==> config.mk <==
export PLATFORM = ihp-sg13g2
export DESIGN_NAME = ingress_pkt_buffer
export DESIGN_NICKNAME = d
export VERILOG_FILES = /design/src/rtl/ingress_pkt_buffer.sv
export SDC_FILE = /design/constraint.sdc
export NUM_CORES = 2
export LEC_CHECK = 0
export BUFFER_PORTS_ARGS = -buffer_cell sg13g2_buf_2
export CORE_MARGIN = 22
export CORE_UTILIZATION = 62
export DETAILED_ROUTE_END_ITERATION = 10
export PLACE_DENSITY = 0.87
export SLEW_MARGIN = 40
export SYNTH_ARGS = -nofsm -noshare
export SYNTH_HDL_FRONTEND = slang
export SYNTH_MEMORY_MAX_BITS = 65536
export SYNTH_SLANG_ARGS = --single-unit
==> constraint.sdc <==
create_clock -name clk -period 2.5 [get_ports clk]
set_clock_uncertainty 0.2 [all_clocks]
set_input_delay 0.5 -clock clk [delete_from_list [all_inputs] [get_ports clk]]
set_output_delay 0.5 -clock clk [all_outputs]
set_load 0.05 [all_outputs]
==> src/rtl/ingress_pkt_buffer.sv <==
// Per-port ingress packet FIFO: holds whole packets and presents the head word first-word-fall-through.
// Define ING_DROP_EN to discard packets that overflow the buffer instead of back-pressuring the port.
module ingress_pkt_buffer #(
  parameter int DATA_WIDTH = 64,
  parameter int ADDR_WIDTH = 6,
  parameter int CNT_WIDTH  = 8
) (
  input  logic                  clk,
  input  logic                  rst,
  input  logic                  in_vld,
  input  logic                  in_sop,
  input  logic                  in_eop,
  input  logic [DATA_WIDTH-1:0] in_data,
  output logic                  in_ready,
  output logic                  ready,
  output logic                  vld,
  output logic                  sop,
  output logic                  eop,
  output logic [DATA_WIDTH-1:0] data_out,
  input  logic                  next_data,
  output logic [CNT_WIDTH-1:0]  pkt_count,
  output logic [CNT_WIDTH-1:0]  drop_count
);

  localparam int DEPTH = 2**ADDR_WIDTH;
  localparam int PW    = ADDR_WIDTH + 1;

  typedef enum logic [1:0] {IDLE, RECV, DROP} state_t;

  state_t                state_q, state_d;
  logic [PW-1:0]         wr_ptr_q, wr_ptr_d;
  logic [PW-1:0]         commit_ptr_q, commit_ptr_d;
  logic [PW-1:0]         rd_ptr_q, rd_ptr_d;
  logic [CNT_WIDTH-1:0]  pkt_count_q, pkt_count_d;
  logic [CNT_WIDTH-1:0]  drop_count_q, drop_count_d;
  logic [DATA_WIDTH+1:0] mem [DEPTH];
  logic [DATA_WIDTH+1:0] head;
  logic [PW-1:0]         wr_addr;
  logic                  wr_en, commit, drop_inc, room;
  logic                  full, accept, pop, pop_eop;

  function automatic logic ptr_full(input logic [PW-1:0] a, input logic [PW-1:0] b);
    return (a[PW-1] != b[PW-1]) && (a[ADDR_WIDTH-1:0] == b[ADDR_WIDTH-1:0]);
  endfunction

  function automatic logic [CNT_WIDTH-1:0] sat_inc(input logic [CNT_WIDTH-1:0] v);
    return (&v) ? v : v + 1'b1;
  endfunction

  assign full = ptr_full(wr_ptr_q, rd_ptr_q);

`ifdef ING_DROP_EN
  assign in_ready = 1'b1;
`else
  assign in_ready = !full;
`endif

  assign accept = in_vld && in_ready;

  // Head word is only exposed once committed, so stale storage never leaks after reset.
  assign head     = mem[rd_ptr_q[ADDR_WIDTH-1:0]];
  assign vld      = (rd_ptr_q != commit_ptr_q);
  assign data_out = vld ? head[DATA_WIDTH-1:0] : '0;
  assign sop      = vld && head[DATA_WIDTH+1];
  assign eop      = vld && head[DATA_WIDTH];
  assign ready    = (pkt_count_q != '0);
  assign pop      = next_data && vld;
  assign pop_eop  = pop && head[DATA_WIDTH];

  assign pkt_count  = pkt_count_q;
  assign drop_count = drop_count_q;

  always_comb begin
    state_d      = state_q;
    wr_ptr_d     = wr_ptr_q;
    commit_ptr_d = commit_ptr_q;
    wr_addr      = wr_ptr_q;
    wr_en        = 1'b0;
    commit       = 1'b0;
    drop_inc     = 1'b0;
    room         = 1'b1;
    if (accept) begin
      // A header always restarts at the commit point, discarding any open partial packet.
      if (in_sop) begin
        wr_addr  = commit_ptr_q;
        drop_inc = (state_q == RECV);
      end
      if (in_sop || state_q == RECV) begin
`ifdef ING_DROP_EN
        room = !ptr_full(wr_addr, rd_ptr_q);
`endif
        if (!room) begin
          wr_ptr_d = commit_ptr_q;
          drop_inc = 1'b1;
          state_d  = in_eop ? IDLE : DROP;
        end else begin
          wr_en    = 1'b1;
          wr_ptr_d = wr_addr + 1'b1;
          if (in_eop) begin
            commit       = 1'b1;
            commit_ptr_d = wr_addr + 1'b1;
            state_d      = IDLE;
          end else begin
            state_d = RECV;
          end
        end
      end else if (state_q == DROP && in_eop) begin
        state_d = IDLE;
      end
    end
  end

  always_comb begin
    rd_ptr_d     = rd_ptr_q + {{(PW-1){1'b0}}, pop};
    drop_count_d = drop_inc ? sat_inc(drop_count_q) : drop_count_q;
    pkt_count_d  = pkt_count_q;
    if (commit && !pop_eop) begin
      pkt_count_d = pkt_count_q + 1'b1;
    end else if (!commit && pop_eop) begin
      pkt_count_d = pkt_count_q - 1'b1;
    end
  end

  always_ff @(posedge clk or negedge rst) begin
    if (!rst) begin
      state_q      <= IDLE;
      wr_ptr_q     <= '0;
      commit_ptr_q <= '0;
      rd_ptr_q     <= '0;
      pkt_count_q  <= '0;
      drop_count_q <= '0;
    end else begin
      state_q      <= state_d;
      wr_ptr_q     <= wr_ptr_d;
      commit_ptr_q <= commit_ptr_d;
      rd_ptr_q     <= rd_ptr_d;
      pkt_count_q  <= pkt_count_d;
      drop_count_q <= drop_count_d;
    end
  end

  always_ff @(posedge clk) begin
    if (wr_en) begin
      mem[wr_addr[ADDR_WIDTH-1:0]] <= {in_sop, in_eop, in_data};
    end
  end

endmodule

-- Word-level counts from Yosys, hierarchy flattened
Memories as Yosys holds them, arrays and structs flattened.
Cells that the tools add are included.
- bits of input ports: 70
- output and inout port bits: 85
- register bits after elaboration: 39
- bits in writable memories: 4224
- memories: 1
- logic and storage cells: 57
- memories (memory ; words ; width ; read ports ; clocked after memory_dff ; write ports ; line ; text):
    mem ; 64 ; 66 ; 1 ; 0 ; 1 ; 36 ; logic [DATA_WIDTH+1:0] mem [DEPTH];
- reduce and logical (&&, ||, !) cells: 21
- bitwise operators: 1
- mux-type cells: 18
- eq/ne operators: 5
- add/subtract/negate cells: 5
- operators with widths (kind ; count):
    64-bit two-way mux ; 1
    8-bit by 1-bit adder with 8-bit output (second input constant) ; 2
    8-bit two-way mux ; 2
    7-bit two-way mux ; 2
    1-bit two-way mux ; 10
    1-bit logical AND ; 9
    8-bit AND reduction ; 1
    8-bit nonzero test ; 1
    8-bit by 1-bit subtractor with 8-bit output (second input constant) ; 1
    7-bit by 1-bit adder with 7-bit output ; 1
    7-bit by 1-bit adder with 7-bit output (second input constant) ; 1
    7-bit != test ; 1
    6-bit == test ; 1
    6-bit two-way mux ; 1
    2-bit AND reduction ; 3
    2-bit two-way mux ; 2
    2-bit nonzero test ; 2
    1-bit zero test ; 3
    3-bit AND reduction ; 1
    2-bit by 1-bit == test with 1-bit output (second input constant) ; 1
    2-bit == test (second input constant) ; 1
    1-bit logical OR ; 1
    1-bit != test ; 1
    1-bit NOT ; 1

-- Depth between registers and ports, before layout
- word-level depth: 9
- mapped depth: 14
- mapped depth without buffers: 7

-- Worst setup path before layout
Ideal clock, no wire load.
- path type: register to output
- start: register rd_ptr_q[1]
- end: output data_out[38]
- stages on the path, launching flop included: 11
- data required time: 1800 ps
- arrival: 1894 ps
- buffers on the path: 6
- path slack: -94 ps
- path through: dfrbpq_1 buf_4 buf_4 buf_8 buf_4 buf_8 buf_2 mux4_1 mux4_1 a21oi_1 a221oi_1
- cells in the longest elaborated chain, start to end: 2
- elaborated cells on any way between the ends: 3
- those cells by class: eq/ne: 1; mux: 1; memory: 1
- RTL lines (what ; line ; text):
    from (decl) ; 33 ; logic [PW-1:0] rd_ptr_q, rd_ptr_d;
    from (signal assigned) ; 136 ; rd_ptr_q <= rd_ptr_d;
    memory 64 x 66 bit or 7-bit != test (tied branches) ; n/a ;
    64-bit two-way mux * ; 63 ; assign data_out = vld ? head[DATA_WIDTH-1:0] : '0;
    to (decl) ; 19 ; output logic [DATA_WIDTH-1:0] data_out,
Mark *: on every way between the ends. The rest lies on a longest branch, timed or not.

-- Worst setup path in the final report
- start: register rd_ptr_q[2]
- end: output data_out[0]
Same word-level chain as after synthesis.

==> flow_summary_export.csv <==
group,metric,value,unit
grt,grt_overflow_total,0,
placement,hpwl,585.1,mm
yosys,synth-main-ff-cell,"dfrbpq_1",
clocking,cts_root_buf,"buf_16",
grt,antenna_found_initial,14,
setup_path,r2r_setup_slack,-0.51,ns
min_path,hold_start,"drop_count[1]",
cells_and_area,seqCellArea,0.2088,mm²
clocking,cts_buffer_depth,5,
sta,tightest_slew,1.136,ns
clocking,clk_latency,0.56,ns
sta,setup_viol,668,
setup_path,r2r-start,"rd_ptr_q[3]",
sta,drv_fanout,6,
routing,wl_metal2,504.1,mm
clocking,cts_tree,"built",
setup_path,reg2regPathDepth,27,
clocking,htree_num_levels,7,
routing,wl,1021,mm
setup_path,crit_required,1.80,ns
cells_and_area,final_core_util,75.54,%
power,vdd_drop_max,9.887,mV
yosys,yosysSeqAreaShare,56.40,%
setup_path,cp-end-kind,"output port",
sta,fin_crit_sh,143.7,%
yosys,yosysTopAreaCellShare,56.40,%
floorplanning,die_x,816.7,µm
routing,wl_metal3,390.0,mm
setup_path,critPathKind,"reg2out",
setup_path,crit_top_cell,"buf_16",
setup_path,cp_top_family,"compound AO/OA/AOI/OAI gates",
setup_path,cp_slowest_cell,"a221oi_1",
min_path,min_to,"drop_count[1]",
yosys,syn_area_per_cell,31.14,µm²
setup_path,arrival,2.89,ns
cells_and_area,layout-drive-gt1-share,14.25,%
routing,drcViolationCount,0,
clocking,path_clk_slew,0.03,ns
sta,layout_setup_ws,-1.093,ns
yosys,ys_ff_latch,4262,
sta,period_minus_slack,3.593,ns
placement,io_buffers,154,
outcome,outcome,"finished with violations",
setup_path,slowest_delay,0.89,ns
min_path,hold_class,"reg2reg",
cells_and_area,design_area,0.4499,mm²
yosys,yosys_warnings,1,
sta,fmax,278.3,MHz
clocking,cts.sinks,4262,
sta,rsz0062_at_grt,"yes",
cells_and_area,multi_input_area,0.1344,mm²
power,p_leak,13730,nW
floorplanning,tap_cells,0,
floorplanning,ios,155,
floorplanning,start_util,62.16,%
power,fin_total_pwr,288.0,mW
grt,grt_max_degree,17,
setup_path,regToRegEndpoint,"pkt_count[6]",
yosys,netlist_area,0.3702,mm²
routing,vias,138600,
setup_path,crit_chain,"buf_16 > buf_16 > buf_8 > mux4_1 > mux4_1 > nor2b_1 > a21oi_1 > a221oi_1 > buf_8 > buf_16",
setup_path,cp-start-kind,"flop",
floorplanning,coreArea,0.5956,mm²
sta,max-slew-margin-rel,54.69,%
sta,whs,0.08708,ns
grt,grt_use_total,17.26,%
sta,final_max_slew_viol_count,0,
cells_and_area,syn_to_final_growth,21.52,%
cells_and_area,nNetsFinal,18130,
setup_path,crit_fanout,6,
routing,drt_iter0_drc,14330,
clocking,cts_buffers,731,
flow_run,drv_cap,0,
yosys,synth.area.top_cells,"dfrbpq_1 (56%), mux2_1 (21%), mux4_1 (14%), buf_16 (4.0%), buf_8 (1.4%)",
floorplanning,fp.dieArea,0.6671,mm²
routing,wire_per_inst,56.43,µm
floorplanning,fp-row-count,204,
grt,grt_pass1_wl,1279,mm
cells_and_area,fillers,18330,
sta,hold_violations,0,
outcome,violations,"max-fanout violations, negative setup slack",
floorplanning,die_h,816.7,µm
routing,dr.pass1.iters,6,
placement,place.gp.congestion,0.4883,
grt,grt_pass1_vias,130400,
placement,post_dp_cell_area,0.4074,mm²
setup_path,cp_num_buf_inv,5,
min_path,hold_depth,1,
yosys,syn_inst,11890,
yosys,synth_top_cell_by_area,"dfrbpq_1",
routing,viasPerCell,7.661,
power,power_density,640.3,mW/mm²
routing,detailroute.wirelength.metal4,123.8,mm
routing,ant_nets,0,
yosys,ys_types,38,
metrics by stage:
stage	cells	worst slack, ns	TNS [ns]
3_3_place_gp	17100	-0.6840	-8.416
4_1_cts	17970	-1.180	-58.64
2_1_floorplan	16110	0.009707	0
6_report	18090	-1.093	-70.68
5_1_grt	18090	-1.386	-192.75
3_5_place_dp	17100	-0.7496	-5.777
worst max path at each step:
stage,endpoint,start,slack (ns),depth (start not counted)
final,data_out[0],rd_ptr_q[2],-1.09,10
after global routing,data_out[54],rd_ptr_q[2],-1.39,14
after CTS,data_out[0],rd_ptr_q[2],-1.18,11
after detailed placement,data_out[0],rd_ptr_q[2],-0.75,10
after global placement,data_out[0],rd_ptr_q[2],-0.68,10
after floorplan,data_out[12],rd_ptr_q[2],0.01,9
registers in the layout, summed over array words and instances, names as in the netlist:
register / cells
pkt_count: 8
rd_ptr_q: 7
state_q: 1
commit_ptr_q: 7
drop_count: 8
wr_ptr_q: 7
mem: 4224
report_power, final:
group	switching, mW	internal, mW
logic	31.3	49.8
clock network	23.6	43.9
registers	12.2	127
worst reg2reg max path: cells and delay by family (launching register included):
family                    cells  stage delay, ns
muxes                         1            0.18
buffers and inverters        21            1.60
DFF                           1            0.25
xor gates and xnor gates      1            0.10
and+or+nand+nor               4            0.53
per-layer routing:
metal	vias up	global-route usage (%)	part of all wire [%]
Metal5	-	0.03506	0.31
Metal4	283	2.695	12
Metal3	10330	24.92	38
Metal2	70650	43.32	49
Metal1	57340	-	-
cells in the final DEF (no fill, tap or decap), types with 4 or more instances in the layout:
| cell type | count |
|---|---|
| mux2_2 | 9 |
| a22oi_1 | 8 |
| nand2b_1 | 18 |
| dlygate4sd3_1 | 68 |
| a221oi_1 | 33 |
| dfrbpq_1 | 4257 |
| a21oi_1 | 28 |
| o21ai_1 | 43 |
| antennanp | 10 |
| dfrbpq_2 | 5 |
| buf_4 | 387 |
| xor2_1 | 22 |
| tiehi | 4224 |
| a21oi_2 | 32 |
| nand2_2 | 69 |
| xnor2_1 | 21 |
| buf_2 | 414 |
| and2_2 | 7 |
| nor3_1 | 13 |
| nand4_1 | 8 |
| buf_1 | 980 |
| buf_8 | 609 |
| inv_1 | 20 |
| buf_16 | 966 |
| or2_1 | 7 |
| and2_1 | 11 |
| nor3_2 | 4 |
| nor2b_1 | 18 |
| mux4_1 | 1334 |
| mux2_1 | 4282 |
| nand2_1 | 31 |
| a21o_1 | 5 |
| nand3_1 | 29 |
| nor2_1 | 38 |
| nor2b_2 | 53 |
| nor2_2 | 11 |
kinds of logic (layout without fill, tap and decap cells):
kind of cell | after synthesis | after routing | share of synthesized area, %
xor gates and xnor gates | 43 | 43 | 0.1686
muxes | 5625 | 5625 | 34.76
other | 1 | 4234 | 0.001960
buffers and inverters | 1476 | 3447 | 7.401
and+or+nand+nor | 332 | 332 | 0.8297
DFF | 4262 | 4262 | 56.40
AOI/OAI and AO/OA | 150 | 150 | 0.4395
cells in the mapped netlist (8+ instances only):
cell type,number
a21oi_1,51
a21oi_2,9
a221oi_1,33
a22oi_1,8
and2_1,18
buf_1,616
buf_16,323
buf_2,241
buf_4,58
buf_8,218
dfrbpq_1,4262
inv_1,20
mux2_1,4287
mux4_1,1334
nand2_1,33
nand2_2,67
nand2b_1,18
nand3_1,29
nand4_1,8
nor2_1,49
nor2b_1,71
nor3_1,16
o21ai_1,43
xnor2_1,21
xor2_1,22
final cells by class:
type,count,area share [%]
sequential,4262,46.41
multi-input combinational,6150,29.89
timing repair buffer,2670,9.242
clock buffer,754,7.602
tie,4224,6.814
inverter,20,0.02702
antenna,10,0.01210
clock inverter,3,0.004436
what timing repair did:
action,CTS,global route
hold buffers,67,1
setup buffers,44,134
pin swaps,31,48
endpoints found under the setup margin,778,1560
gates resized for setup,292,430
endpoints found under the hold margin,1078,1
(Power assumes the default switching activity.)
